===== config.mk =====
export PLATFORM = ihp-sg13g2
export DESIGN_NAME = sync_ram_hs
export DESIGN_NICKNAME = d
export VERILOG_FILES = /design/src/rtl/sync_ram_hs.sv
export SDC_FILE = /design/constraint.sdc
export NUM_CORES = 1
export LEC_CHECK = 0
export BUFFER_PORTS_ARGS = -buffer_cell sg13g2_buf_2
export CELL_PAD_IN_SITES_DETAIL_PLACEMENT = 1
export CELL_PAD_IN_SITES_GLOBAL_PLACEMENT = 1
export CORE_ASPECT_RATIO = 1.4
export CORE_MARGIN = 22
export CORE_UTILIZATION = 58
export CTS_CLUSTER_DIAMETER = 100
export DETAILED_ROUTE_END_ITERATION = 7
export PLACE_DENSITY_LB_ADDON = 0.1
export SLEW_MARGIN = 20
export SYNTH_ARGS = -nofsm -noshare
export SYNTH_HDL_FRONTEND = slang
export SYNTH_SLANG_ARGS = --single-unit

===== constraint.sdc =====
create_clock -name clk -period 3.6 [get_ports clk]
set_input_delay 0.18 -clock clk [delete_from_list [all_inputs] [get_ports clk]]
set_output_delay 0.18 -clock clk [all_outputs]
set_load 0.01 [all_outputs]

===== src/rtl/sync_ram_hs.sv =====
// Single-port synchronous RAM with split data buses, self-clearing init after reset,
// a configurable read-latency pipeline, and registered read-valid/error pulses.
module sync_ram_hs #(
  parameter int AWIDTH = 5,
  parameter int DWIDTH = 8,
  parameter int DEPTH  = 2**AWIDTH,
  parameter int RD_LAT = 1
) (
  input  logic              clk,
  input  logic              rst,
  input  logic              wr,
  input  logic              rd,
  input  logic [AWIDTH-1:0] addr,
  input  logic [DWIDTH-1:0] wdata,
  output logic              ready,
  output logic [DWIDTH-1:0] rdata,
  output logic              rd_valid,
  output logic              err
);

  localparam int PW = AWIDTH + 1;

  localparam logic [0:0] ST_INIT = 1'b0;
  localparam logic [0:0] ST_IDLE = 1'b1;

  if (RD_LAT < 1 || RD_LAT > 4 || DEPTH < 1 || DEPTH > 2**AWIDTH) begin : g_param_check
    $error("sync_ram_hs: illegal parameter combination");
  end

  logic [0:0]        state_q, state_d;
  logic [PW-1:0]     clear_ptr_q, clear_ptr_d;
  logic              err_q, err_d;
  logic [RD_LAT-1:0] pv_q, pv_d;
  logic [DWIDTH-1:0] pd_q [RD_LAT];
  logic [DWIDTH-1:0] pd_d [RD_LAT];

  logic [DWIDTH-1:0] mem [DEPTH];
  logic              mem_we;
  logic [AWIDTH-1:0] mem_waddr;
  logic [DWIDTH-1:0] mem_wdata;

  logic              idle;
  logic              in_range;
  logic              rd_issue;
  logic [DWIDTH-1:0] rd_word;

  always_comb begin
    idle     = (state_q == ST_IDLE);
    in_range = ({1'b0, addr} < PW'(DEPTH));
    rd_issue = idle && rd && !wr;
    rd_word  = '0;
    if (in_range) begin
      rd_word = mem[addr];
    end

    state_d     = state_q;
    clear_ptr_d = clear_ptr_q;
    err_d       = 1'b0;
    mem_we      = 1'b0;
    mem_waddr   = addr;
    mem_wdata   = wdata;

    case (state_q)
      ST_INIT: begin
        mem_we      = 1'b1;
        mem_waddr   = clear_ptr_q[AWIDTH-1:0];
        mem_wdata   = '0;
        clear_ptr_d = clear_ptr_q + 1'b1;
        if (clear_ptr_q == PW'(DEPTH - 1)) begin
          state_d = ST_IDLE;
        end
      end
      default: begin
        case ({wr, rd})
          2'b10: begin
            if (in_range) begin
              mem_we = 1'b1;
            end else begin
              err_d = 1'b1;
            end
          end
          2'b01:   err_d = !in_range;
          2'b11:   err_d = 1'b1;
          default: err_d = 1'b0;
        endcase
      end
    endcase

    // Valid bits shift every cycle; data stages only advance behind a valid bit,
    // so the last stage (rdata) changes exclusively together with rd_valid.
    pv_d     = RD_LAT'({pv_q, rd_issue});
    pd_d     = pd_q;
    if (rd_issue) begin
      pd_d[0] = rd_word;
    end
    for (int unsigned i = 1; i < RD_LAT; i++) begin
      if (pv_q[i-1]) begin
        pd_d[i] = pd_q[i-1];
      end
    end
  end

  always_ff @(posedge clk) begin
    if (rst) begin
      state_q     <= ST_INIT;
      clear_ptr_q <= '0;
      err_q       <= 1'b0;
      pv_q        <= '0;
      for (int unsigned i = 0; i < RD_LAT; i++) begin
        pd_q[i] <= '0;
      end
    end else begin
      state_q     <= state_d;
      clear_ptr_q <= clear_ptr_d;
      err_q       <= err_d;
      pv_q        <= pv_d;
      pd_q        <= pd_d;
    end
  end

  always_ff @(posedge clk) begin
    if (mem_we && !rst) begin
      mem[mem_waddr] <= mem_wdata;
    end
  end

  assign ready    = idle;
  assign rdata    = pd_q[RD_LAT-1];
  assign rd_valid = pv_q[RD_LAT-1];
  assign err      = err_q;

endmodule


==> metrics.log, run 1 <==
[metrics] leakage dissipation: 920 nW
[metrics] synthesis warning total: 1
[metrics] portion of synthesized cell area occupied by the leading cell type: 0.557
[metrics] number of hold buffers added after cts: 0
[metrics] initial core utilization: 0.587
[metrics] most numerous cell in the Yosys netlist: sg13g2_dfrbpq_1
[metrics] proportion of power drawn by flip-flops and latches: 0.581
[metrics] library cell contributing the largest single delay on the critical path: sg13g2_nor2_1
[metrics] DRC violation count after routing: 0
[metrics] global routing Metal3 resource utilization: 0.138
[metrics] post-CTS setup repair buffer count: 0
[metrics] number of library cell types mapped by synthesis: 35
[metrics] buffering stage count on the worst path with inverters included: 3
[metrics] Placed Instance Area: 0.0253 mm2
[metrics] antenna violations before repair: 0
[metrics] path class of the lowest-slack min-delay path: in2reg
[metrics] per-cell routed wire length: 36.0 um
[metrics] area fraction in compound gates after synthesis: 0.0179
[metrics] Final period util: 0.605
[metrics] CP peak stage delay: 0.59 ns
[metrics] delay-heaviest family, CP: simple AND/OR/NAND/NOR gates
[metrics] overall die width: 216 um
[metrics] Overall Power: 0.00711 W
[metrics] MaxCap Viol Count: 0
[metrics] biggest area consumer among synthesized cells: sg13g2_dfrbpq_1
[metrics] count of port buffers added during placement: 27
[metrics] gate count of the mapped netlist: 903
[metrics] setup repair after global routing missed its margin: no
[metrics] Crit Path Max Fanout: 8
[metrics] CP cell instances: buf_1 > buf_1 > buf_1 > nand3_1 > o21ai_1 > nand3_1 > nor2_1 > mux2_1
[metrics] number of filler instances in the final layout: 2146
[metrics] setup clock skew after layout: 0.00818 ns
[metrics] peak-usage layer in the global routing report: Metal2
[metrics] DR vias: 7584
[metrics] flip-flop and latch count after synthesis: 273
[metrics] weighted congestion reported at the end of routability-driven placement: 0.472
[metrics] Post-layout nets: 1235
[metrics] Die Height: 285 um
[metrics] CTS tree: done
[metrics] remaining antenna violation count: 0
[metrics] growth of design area from synthesis to finish: 14.1%
[metrics] diode insertion count for antenna repair: 0
[metrics] number of levels the H-tree was split into: 3
[metrics] grt total ovfl: 0
[metrics] power density cells: 260 mW/mm2
[metrics] ys flop type: sg13g2_dfrbpq_1
[metrics] maximum number of pins on one net before global-route repair: 9
[metrics] Metal4 capacity usage during global routing: 0
[metrics] Hold Worst Slack: 0.125 ns
[metrics] startpoint kind of the worst setup timing path: register
[metrics] vias in the first global route: 8420
[metrics] detailed-routing iteration count for the pre-antenna-repair pass: 4
[metrics] maximum VDD drop: 2300 uV
[metrics] transition time of the tightest slew-check pin: 0.707 ns
[metrics] internal power of the cells: 0.00608 W
[metrics] most area-consuming cells after synthesis: sg13g2_dfrbpq_1 (56%), sg13g2_mux2_1 (17%), sg13g2_mux4_1 (10%)
[metrics] clk sinks: 273
[metrics] share of post-route cells with drive strength above 1: 0.105
[metrics] synth cell count leaders: sg13g2_dfrbpq_1 (273), sg13g2_mux2_1 (226), sg13g2_mux4_1 (64)
[metrics] remaining max-slew budget at the tightest pin: 0.718
[metrics] global-route wire length before repair: 66000 um
[metrics] mux contribution to synthesized area: 0.312
[metrics] Setup Total Neg Slack: 0 ns
[metrics] cell at the root of the clock tree: sg13g2_buf_8
[metrics] GR Util Metal2: 0.262
[metrics] number of top-level pins: 28
[metrics] combined area of all synthesized cells: 0.0240 mm2
[metrics] register area share after synthesis: 0.557
[metrics] # resized after CTS: 0
[metrics] maximum operating frequency: 459 MHz
[metrics] Iteration-0 DRC Markers: 387
[metrics] maximum count of clock buffers along a single path: 3
[metrics] area used by multi-input combinational logic: 0.00916 mm2
[metrics] area share of and/or/nand/nor cells after synthesis: 0.0484
[metrics] tap cell instance count: 0
[metrics] Hold Vio Cnt, Final: 0
[metrics] combinational fraction of design power: 0.032
[metrics] main combinational cell family by area after synthesis: multiplexers
[metrics] P_sw: 0.00103 W
[metrics] result of the run: complete, no violations
[metrics] sequential standard cell area: 0.0134 mm2
[metrics] Final setup violation count: 0
[metrics] Total Wirelength: 44100 um
[metrics] standard-cell rows: 63
[metrics] required time of the critical path: 3.78 ns
[metrics] pins over their slew limit: 0
[metrics] Synth Area per Inst: 26.6 um2
[metrics] clock latency at the later pin of the worst-skew pair: 0.31 ns
[metrics] Data arrival, critical path: 2.36 ns
[metrics] final critical-path required period: 2.18 ns
[metrics] clock slew at reported path FFs: 0.03 ns
[metrics] fraction of power consumed by the clock network: 0.386
[metrics] area of all placed cells without fillers: 0.0274 mm2
[metrics] die area: 0.0615 mm2
[metrics] Num CTS Buffers: 44
[metrics] max-fanout violation count: 0
[metrics] total global routing track utilization: 0.0969
[metrics] ratio of routed vias to standard cells: 6.20
[metrics] most repeated library cell on the critical path: sg13g2_buf_1
[metrics] HPWL Detailed: 32400 um
[metrics] Setup CP Type: reg2reg
[metrics] net switching share of the total power: 0.145
[metrics] Placeable Area: 0.0409 mm2
[metrics] xor and xnor area share after synthesis: 0.00302
[metrics] CP endpoint kind: register
## logic make-up after synthesis
group | count (synthesis)
AOI/OAI and AO/OA | 41
xor gates and xnor gates | 5
buffers and inverters | 109
DFF | 273
muxes | 338
other | 1
and+or+nand+nor | 136
## placed cells by master (no fill, tap or decap), drive strengths merged
cell,n
nand4,5
buf,148
and2,10
nand3,14
xnor2,4
mux4,64
and3,1
nand2b,15
a221oi,5
nand3b,3
and4,1
or3,2
o21ai,21
nand2,19
inv,9
nor4,2
nor2,51
a22oi,7
nor2b,5
xor2,1
dfrbpq,273
mux2,274
nor3,5
a21oi,3
or2,3
tiehi,273
a21o,5
## power by group through the flow
stage | clock network [W] | logic [W] | registers [W]
2_1_floorplan | 0 | 0.000197 | 0.00417
4_1_cts | 0.00276 | 0.000224 | 0.00414
6_report | 0.00275 | 0.000230 | 0.00414
5_1_grt | 0.00288 | 0.000248 | 0.00414
3_3_place_gp | 0 | 0.000222 | 0.00417
3_5_place_dp | 0 | 0.000224 | 0.00417
## metal layers
layer | up-vias | share of wire | routed length, um
Metal1 | 3899 | - | -
Metal2 | 3558 | 0.57 | 25100
Metal3 | 127 | 0.40 | 17500
Metal4 | 0 | 0.035 | 1550
Metal5 | - | 0 | 0
## path summary, 6_finish.rpt
path                            cells past startpoint          to  slack [ns]  startpoint
worst max-delay path                                8  mem[14][5]        1.42       ready
worst min-delay path                                2    rd_valid        0.13         rst
worst max register to register                      8  mem[14][5]        1.42       ready
worst min register to register                      2    rdata[3]        0.30    rdata[3]
## per-stage QoR
stage	utilization	worst slack (ns)	instances
2_1_floorplan	-	2.40	1175
3_3_place_gp	0.619	1.43	1172
3_5_place_dp	0.619	1.41	1172
4_1_cts	0.670	1.43	1223
6_report	0.670	1.42	1223
5_1_grt	0.670	1.22	1223
## registers in the layout (all words and copies together), names as in the netlist
register	cells
rd_valid	1
ready	1
err	1
rdata	8
mem	256
clear_ptr_q	6
## final cells by class
cell class / instances / area share
Timing Repair Buffer: 98 / 0.0277
Sequential cell: 273 / 0.488
Inverter: 8 / 0.00166
Multi-Input combinational cell: 520 / 0.334
Clock inverter: 1 / 0.000199
Tie cell: 273 / 0.0723
Clock buffer: 50 / 0.0756
(Power assumes the default switching activity.)
==> inputs of run 2 (changes only) <==
--- a/config.mk
+++ b/config.mk
@@ -5,12 +5,13 @@
 export SDC_FILE = /design/constraint.sdc
 export NUM_CORES = 1
 export LEC_CHECK = 0
+export ABC_AREA = 1
 export BUFFER_PORTS_ARGS = -buffer_cell sg13g2_buf_2
 export CELL_PAD_IN_SITES_DETAIL_PLACEMENT = 1
 export CELL_PAD_IN_SITES_GLOBAL_PLACEMENT = 1
 export CORE_ASPECT_RATIO = 1.4
 export CORE_MARGIN = 22
-export CORE_UTILIZATION = 58
+export CORE_UTILIZATION = 50
 export CTS_CLUSTER_DIAMETER = 100
 export DETAILED_ROUTE_END_ITERATION = 7
 export PLACE_DENSITY_LB_ADDON = 0.1
==> constraint.sdc (replaced) <==
create_clock -name clk -period 2.26 [get_ports clk]
set_input_delay 0.113 -clock clk [delete_from_list [all_inputs] [get_ports clk]]
set_output_delay 0.113 -clock clk [all_outputs]
set_load 0.01 [all_outputs]
==> run 2 against run 1 <==
Against the previous run:
- critical path depth decreased by 2
- non-clock buffer count increased by 117
- worst setup slack got worse by 0.94 ns
- highest routed layer is now Metal5
- utilization is 7.5 points lower
==> metrics.log, run 2 <==
[metrics] most repeated library cell on the critical path: sg13g2_buf_1
[metrics] weighted congestion reported at the end of routability-driven placement: 0.491 (+4.1%)
[metrics] HPWL Detailed: 44500 um (+37%)
[metrics] number of levels the H-tree was split into: 3 (unchanged)
[metrics] initial core utilization: 0.508 (-0.0792)
[metrics] remaining max-slew budget at the tightest pin: 0.832 (+0.114)
[metrics] MaxCap Viol Count: 0 (unchanged)
[metrics] Setup CP Type: reg2reg
[metrics] die area: 0.0717 mm2 (+17%)
[metrics] P_sw: 0.00181 W (+75%)
[metrics] Placeable Area: 0.0491 mm2 (+20%)
[metrics] Setup Total Neg Slack: 0 ns (unchanged)
[metrics] max-fanout violation count: 0 (unchanged)
[metrics] net switching share of the total power: 0.158 (+0.0128)
[metrics] DRC violation count after routing: 0 (unchanged)
[metrics] Die Height: 308 um (+8.2%)
[metrics] most area-consuming cells after synthesis: sg13g2_dfrbpq_1 (54%), sg13g2_nand2_1 (14%), sg13g2_o21ai_1 (10%)
[metrics] Hold Worst Slack: 0.0429 ns (-0.0821 ns)
[metrics] grt total ovfl: 0 (unchanged)
[metrics] gate count of the mapped netlist: 1616 (+79%)
[metrics] combinational fraction of design power: 0.037 (+0.005)
[metrics] startpoint kind of the worst setup timing path: register
[metrics] setup repair after global routing missed its margin: no
[metrics] synth cell count leaders: sg13g2_nand2_1 (483), sg13g2_o21ai_1 (277), sg13g2_dfrbpq_1 (273)
[metrics] vias in the first global route: 12300 (+46%)
[metrics] global-route wire length before repair: 88800 um (+34%)
[metrics] portion of synthesized cell area occupied by the leading cell type: 0.537 (-0.0201)
[metrics] Total Wirelength: 58000 um (+32%)
[metrics] most frequent cells in the layout: sg13g2_nand2_1 (483), sg13g2_o21ai_1 (277), sg13g2_dfrbpq_1 (273), sg13g2_tiehi (273), sg13g2_buf_1 (176)
[metrics] maximum operating frequency: 562 MHz (+22%)
[metrics] count of port buffers added during placement: 27 (unchanged)
[metrics] register area share after synthesis: 0.537 (-0.0201)
[metrics] number of top-level pins: 28 (unchanged)
[metrics] library cell contributing the largest single delay on the critical path: sg13g2_dfrbpq_1
[metrics] transition time of the tightest slew-check pin: 0.421 ns (-0.286 ns)
[metrics] internal power of the cells: 0.00961 W (+58%)
[metrics] area fraction in compound gates after synthesis: 0.116 (+0.0984)
[metrics] maximum count of clock buffers along a single path: 3 (unchanged)
[metrics] CP endpoint kind: register
[metrics] path class of the lowest-slack min-delay path: in2reg
[metrics] most numerous cell in the Yosys netlist: sg13g2_nand2_1
[metrics] clock slew at reported path FFs: 0.03 ns (about the same)
[metrics] xor and xnor area share after synthesis: 0.000583 (-0.00244)
[metrics] CP cell instances: buf_1 > buf_1 > nand2_1 > buf_1 > buf_1 > o21ai_1
[metrics] ys flop type: sg13g2_dfrbpq_1
[metrics] required time of the critical path: 2.43 ns (-1.35 ns)
[metrics] maximum VDD drop: 7770 uV (+240%)
[metrics] detailed-routing iteration count for the pre-antenna-repair pass: 4 (unchanged)
[metrics] maximum number of pins on one net before global-route repair: 9 (unchanged)
[metrics] Final period util: 0.787 (+0.182)
[metrics] Num CTS Buffers: 44 (unchanged)
[metrics] share of post-route cells with drive strength above 1: 0.0712 (-0.0343)
[metrics] total global routing track utilization: 0.108 (+0.0110)
[metrics] combined area of all synthesized cells: 0.0249 mm2 (+3.7%)
[metrics] standard-cell rows: 69 (+9.5%)
[metrics] proportion of power drawn by flip-flops and latches: 0.577 (-0.004)
[metrics] post-CTS setup repair buffer count: 0 (unchanged)
[metrics] biggest area consumer among synthesized cells: sg13g2_dfrbpq_1
[metrics] Synth Area per Inst: 15.4 um2 (-42%)
[metrics] most frequent standard cell in the layout excluding fill and tap cells: sg13g2_nand2_1
[metrics] number of library cell types mapped by synthesis: 25 (-29%)
[metrics] cell at the root of the clock tree: sg13g2_buf_8
[metrics] flip-flop and latch count after synthesis: 273 (unchanged)
[metrics] Post-layout nets: 2048 (+66%)
[metrics] main combinational cell family by area after synthesis: simple AND/OR/NAND/NOR gates
[metrics] synthesis warning total: 1 (unchanged)
[metrics] CP peak stage delay: 0.27 ns (-0.32 ns)
[metrics] Crit Path Max Fanout: 8 (unchanged)
[metrics] per-cell routed wire length: 28.5 um (-21%)
[metrics] clock latency at the later pin of the worst-skew pair: 0.32 ns (about the same)
[metrics] Iteration-0 DRC Markers: 665 (+72%)
[metrics] leakage dissipation: 1180 nW (+28%)
[metrics] remaining antenna violation count: 0 (unchanged)
[metrics] antenna violations before repair: 0 (unchanged)
[metrics] Final setup violation count: 0 (unchanged)
[metrics] clk sinks: 273 (unchanged)
[metrics] growth of design area from synthesis to finish: 17.1%
[metrics] final critical-path required period: 1.78 ns (-0.400 ns)
[metrics] fraction of power consumed by the clock network: 0.386 (about the same)
[metrics] DR vias: 11900 (+57%)
[metrics] top register by number of flip-flops: mem
[metrics] setup clock skew after layout: 0.00801 ns (-0.000172 ns)
[metrics] overall die width: 233 um (+7.7%)
[metrics] power density cells: 391 mW/mm2 (+51%)
[metrics] Data arrival, critical path: 1.95 ns (-0.41 ns)
[metrics] mux contribution to synthesized area: 0 (-0.312)
[metrics] area share of and/or/nand/nor cells after synthesis: 0.271 (+0.222)
[metrics] pins over their slew limit: 0 (unchanged)
[metrics] Hold Vio Cnt, Final: 0 (unchanged)
[metrics] # resized after CTS: 0 (unchanged)
[metrics] diode insertion count for antenna repair: 0 (unchanged)
[metrics] number of hold buffers added after cts: 2 (+2)
[metrics] CTS tree: done
[metrics] number of flip-flops under the largest register name: 256 (unchanged)
[metrics] ratio of routed vias to standard cells: 5.84 (-5.8%)
[metrics] tap cell instance count: 0 (unchanged)
[metrics] result of the run: complete, no violations
run 2: changes by cell type after synthesis, sizes merged, moves of 64 or more:
cell | previous run | this run
inv | 8 | 77
o21ai | 21 | 277
nand3 | 14 | 167
nand2 | 19 | 517
mux2 | 274 | 0
mux4 | 64 | 0
run 2: metrics by stage:
stage | worst slack (ns) | power (W) | util | cells | area, um2
2_1_floorplan | 1.06 | 0.00693 | - | 1888 | 26900
3_3_place_gp | 0.501 | 0.00704 | 0.551 | 1983 | 27100
3_5_place_dp | 0.458 | 0.00705 | 0.551 | 1983 | 27100
4_1_cts | 0.447 | 0.0114 | 0.594 | 2036 | 29200
5_1_grt | 0.334 | 0.0117 | 0.594 | 2036 | 29200
6_report | 0.481 | 0.0114 | 0.594 | 2036 | 29200
run 2: path summary, 6_finish.rpt:
path,from,cells past startpoint,slack (ns),endpoint
min reg2reg,mem[3][3],2,0.29,mem[3][3]
max reg2reg,ready,6,0.48,mem[27][4]
max,ready,6,0.48,mem[27][4]
min,rst,3,0.04,rdata[5]
run 2: power by group through the flow:
stage | Sequential [W] | Combinational, W | Clock, W
floorplan | 0.00664 | 0.000287 | 0
global placement | 0.00664 | 0.000395 | 0
detailed placement | 0.00664 | 0.000403 | 0
CTS | 0.00659 | 0.000407 | 0.00443
global route | 0.00659 | 0.000467 | 0.00461
finish | 0.00659 | 0.000421 | 0.00441
run 2: cell families after synthesis:
family	after synthesis
simple gates	829
compound gates	317
flops	273
buf+inv	195
xor+xnor	1
other cells	1
run 2: worst max-delay path: cells and delay by family (launching register included):
| family | cells | cell delay [ns] |
|---|---|---|
| AOI/OAI and AO/OA | 1 | 0.16 |
| buffers and inverters | 4 | 0.93 |
| DFF | 1 | 0.27 |
| and+or+nand+nor | 1 | 0.26 |
run 2: layout make-up:
| type | count | area [um2] |
|---|---|---|
| Timing Repair Buffer | 215 | 1650 |
| Tie cell | 273 | 1980 |
| Multi-Input combinational cell | 1147 | 9650 |
| Inverter | 77 | 435 |
| Sequential cell | 273 | 13400 |
| Fill cell | 3335 | 19900 |
| Clock buffer | 50 | 2070 |
| Clock inverter | 1 | 5.44 |
run 2: per-layer routing:
layer / wire [um] / track usage / up-vias / part of all wire
Metal1: - / - / 6042 / -
Metal2: 32800 / 0.289 / 5621 / 0.57
Metal3: 23600 / 0.156 / 226 / 0.41
Metal4: 1580 / 0.00173 / 5 / 0.027
Metal5: 19 / 0 / - / 0.00033
==> inputs of run 3 (changes only) <==
--- a/config.mk
+++ b/config.mk
@@ -5,13 +5,13 @@
 export SDC_FILE = /design/constraint.sdc
 export NUM_CORES = 1
 export LEC_CHECK = 0
-export ABC_AREA = 1
+export ABC_AREA = 0
 export BUFFER_PORTS_ARGS = -buffer_cell sg13g2_buf_2
 export CELL_PAD_IN_SITES_DETAIL_PLACEMENT = 1
 export CELL_PAD_IN_SITES_GLOBAL_PLACEMENT = 1
 export CORE_ASPECT_RATIO = 1.4
 export CORE_MARGIN = 22
-export CORE_UTILIZATION = 50
+export CORE_UTILIZATION = 54
 export CTS_CLUSTER_DIAMETER = 100
 export DETAILED_ROUTE_END_ITERATION = 7
 export PLACE_DENSITY_LB_ADDON = 0.1
==> constraint.sdc (replaced) <==
create_clock -name clk -period 1.8 [get_ports clk]
set_input_delay 0.09 -clock clk [delete_from_list [all_inputs] [get_ports clk]]
set_output_delay 0.09 -clock clk [all_outputs]
set_load 0.01 [all_outputs]
==> run 3 against run 2 <==
Against the previous run:
- non-clock buffer count shrank 69
- critical endpoint is now mem[24][6]
- power grew 25%
- global-route usage shrank 1.5 points
- maximum frequency grew 5.2%
- die area shrank 9.0%
- register-to-register slack lost 0.37 ns
- clock power grew 25%
- sequential power grew 25%
- critical path depth grew 1
- largest cell class unchanged
- utilization grew 4.4 points
- clock skew grew 0.0035 ns
==> metrics.log, run 3 (synthesized netlist as in run 1, its figures left out) <==
[metrics] transition time of the tightest slew-check pin: 0.458 ns (+0.0364 ns)
[metrics] number of cells on the worst reg-to-reg path: 7 (+1)
[metrics] detailed-routing iteration count for the pre-antenna-repair pass: 4 (unchanged)
[metrics] Die Height: 293 um (-4.7%)
[metrics] Iteration-0 DRC Markers: 340 (-49%)
[metrics] total global routing track utilization: 0.0925 (-0.0154)
[metrics] Post-layout nets: 1283 (-37%)
[metrics] Hold Vio Cnt, Final: 0 (unchanged)
[metrics] path class of the lowest-slack min-delay path: in2reg
[metrics] required time of the critical path: 1.99 ns (-0.44 ns)
[metrics] tap cell instance count: 0 (unchanged)
[metrics] RR Startpoint: ready
[metrics] antenna violations before repair: 1 (+1)
[metrics] clk sinks: 273 (unchanged)
[metrics] die area: 0.0652 mm2 (-9.0%)
[metrics] HPWL Detailed: 33300 um (-25%)
[metrics] maximum count of clock buffers along a single path: 3 (unchanged)
[metrics] worst flop-to-flop path endpoint: mem[24][6]
[metrics] number of top-level pins: 28 (unchanged)
[metrics] top register by number of flip-flops: mem
[metrics] diode insertion count for antenna repair: 0 (unchanged)
[metrics] worst min-delay path endpoint: err
[metrics] Setup Total Neg Slack: 0 ns (unchanged)
[metrics] share of post-route cells with drive strength above 1: 0.141 (+0.0696)
[metrics] Total Wirelength: 44900 um (-23%)
[metrics] filler-free cell count of the finished design: 1271 (-38%)
[metrics] grt total ovfl: 0 (unchanged)
[metrics] ratio of routed vias to standard cells: 6.03 (+3.2%)
[metrics] remaining antenna violation count: 0 (unchanged)
[metrics] leakage dissipation: 1070 nW (-9.6%)
[metrics] growth of design area from synthesis to finish: 16.4%
[metrics] Final setup violation count: 0 (unchanged)
[metrics] CTS tree: done
[metrics] initial core utilization: 0.549 (+0.0412)
[metrics] cell at the root of the clock tree: sg13g2_buf_8
[metrics] maximum operating frequency: 591 MHz (+5.2%)
[metrics] number of filler instances in the final layout: 2358 (-29%)
[metrics] global-route wire length before repair: 66700 um (-25%)
[metrics] worst setup slack for register-to-register paths: 0.11 ns (-0.37 ns)
[metrics] clock latency at the later pin of the worst-skew pair: 0.31 ns (about the same)
[metrics] number of placed cells counting well taps: 1219 (-39%)
[metrics] setup clock skew after layout: 0.0115 ns (+0.00349 ns)
[metrics] most frequent cells in the layout: sg13g2_dfrbpq_1 (273), sg13g2_tiehi (273), sg13g2_mux2_1 (226)
[metrics] vias in the first global route: 8510 (-31%)
[metrics] final critical-path required period: 1.69 ns (-0.0875 ns)
[metrics] hold path startpoint: wr
[metrics] Final period util: 0.940 (+0.153)
[metrics] maximum number of pins on one net before global-route repair: 9 (unchanged)
[metrics] clock slew at reported path FFs: 0.03 ns (about the same)
[metrics] power density cells: 510 mW/mm2 (+30%)
[metrics] number of flip-flops under the largest register name: 256 (unchanged)
[metrics] standard-cell rows: 65 (-5.8%)
[metrics] count of port buffers added during placement: 27 (unchanged)
[metrics] remaining max-slew budget at the tightest pin: 0.818 (-0.0145)
[metrics] DR vias: 7659 (-36%)
[metrics] setup repair after global routing missed its margin: no
[metrics] DRC violation count after routing: 0 (unchanged)
[metrics] max-fanout violation count: 0 (unchanged)
[metrics] MaxCap Viol Count: 0 (unchanged)
[metrics] weighted congestion reported at the end of routability-driven placement: 0.460 (-6.3%)
[metrics] Num CTS Buffers: 44 (unchanged)
[metrics] result of the run: complete, no violations
[metrics] post-CTS setup repair buffer count: 0 (unchanged)
[metrics] pins over their slew limit: 0 (unchanged)
[metrics] per-cell routed wire length: 35.3 um (+24%)
[metrics] Data arrival, critical path: 1.88 ns (-0.07 ns)
[metrics] Placeable Area: 0.0438 mm2 (-11%)
[metrics] CP endpoint kind: register
[metrics] Crit Path Max Fanout: 8 (unchanged)
[metrics] number of levels the H-tree was split into: 3 (unchanged)
[metrics] startpoint kind of the worst setup timing path: register
[metrics] overall die width: 222 um (-4.5%)
[metrics] Setup CP Type: reg2reg
[metrics] Cells on Worst Hold Path: 3 (unchanged)
[metrics] maximum VDD drop: 6100 uV (-22%)
run 3: changes by cell type in the layout (fill, tap and decap cells not counted), sizes merged, moves of 7 or more:
cell,previous run,this run
nand2,517,19
mux2,0,274
o21ai,277,21
nand3,167,14
inv,78,9
buf,263,195
mux4,0,64
nand2b,62,15
a21oi,40,3
nand3b,17,3
and2,0,10
a22oi,0,7
run 3: cell type report:
class                   count  area (um2)  share of cell area
tie cells                 273        1980              0.0709
inverters                   8        45.4             0.00162
repair buffers            146        1300              0.0464
clock buffers              50        2070              0.0742
multi-input cells         520        9160               0.328
flip-flops and latches    273       13400               0.479
clock inverters             1        5.44            0.000195
run 3: worst max-delay path by stage:
stage,depth (start not counted),startpoint,slack (ns),endpoint
after floorplan,7,ready,0.61,mem[21][0]
after global placement,8,addr[0],0.14,rdata[1]
after detailed placement,8,addr[0],0.15,rdata[1]
after CTS,7,ready,0.15,mem[24][0]
after global routing,7,ready,0.02,mem[24][0]
final,7,ready,0.11,mem[24][6]
run 3: worst max-delay path, cell delays in order, from the launching register on:
cell             delay (ns)
sg13g2_dfrbpq_1        0.24
sg13g2_buf_1           0.18
sg13g2_buf_1           0.18
sg13g2_nor2b_1         0.08
sg13g2_a22oi_1         0.37
sg13g2_nor2_1          0.16
sg13g2_buf_2           0.20
sg13g2_mux2_1          0.16
run 3: per-stage QoR:
step	hold slack [ns]	power [W]	setup slack (ns)	utilization	instance area, um2
2_1_floorplan	0.202	0.00873	0.607	-	26000
3_3_place_gp	0.308	0.00880	0.142	0.591	25800
3_5_place_dp	0.309	0.00880	0.148	0.591	25800
4_1_cts	0.00761	0.0143	0.148	0.638	27900
5_1_grt	0.0106	0.0145	0.0159	0.638	27900
6_report	0.0168	0.0142	0.108	0.638	27900
run 3: per-layer routing:
layer	wire, um	track usage
Metal3	17800	0.132
Metal4	2060	0.00115
Metal2	25100	0.250
Metal5	0	0
run 3: report_power, final:
part | switching (W) | internal (W) | total, W
Sequential | 0.0000143 | 0.00826 | 0.00827
Clock | 0.00184 | 0.00366 | 0.00550
Combinational | 0.000228 | 0.000244 | 0.000472
run 3: what timing repair did:
item	CTS	global route
setup endpoints to repair	0	0
hold endpoints to repair	1	0
hold buffers	1	0
resized for setup	0	0
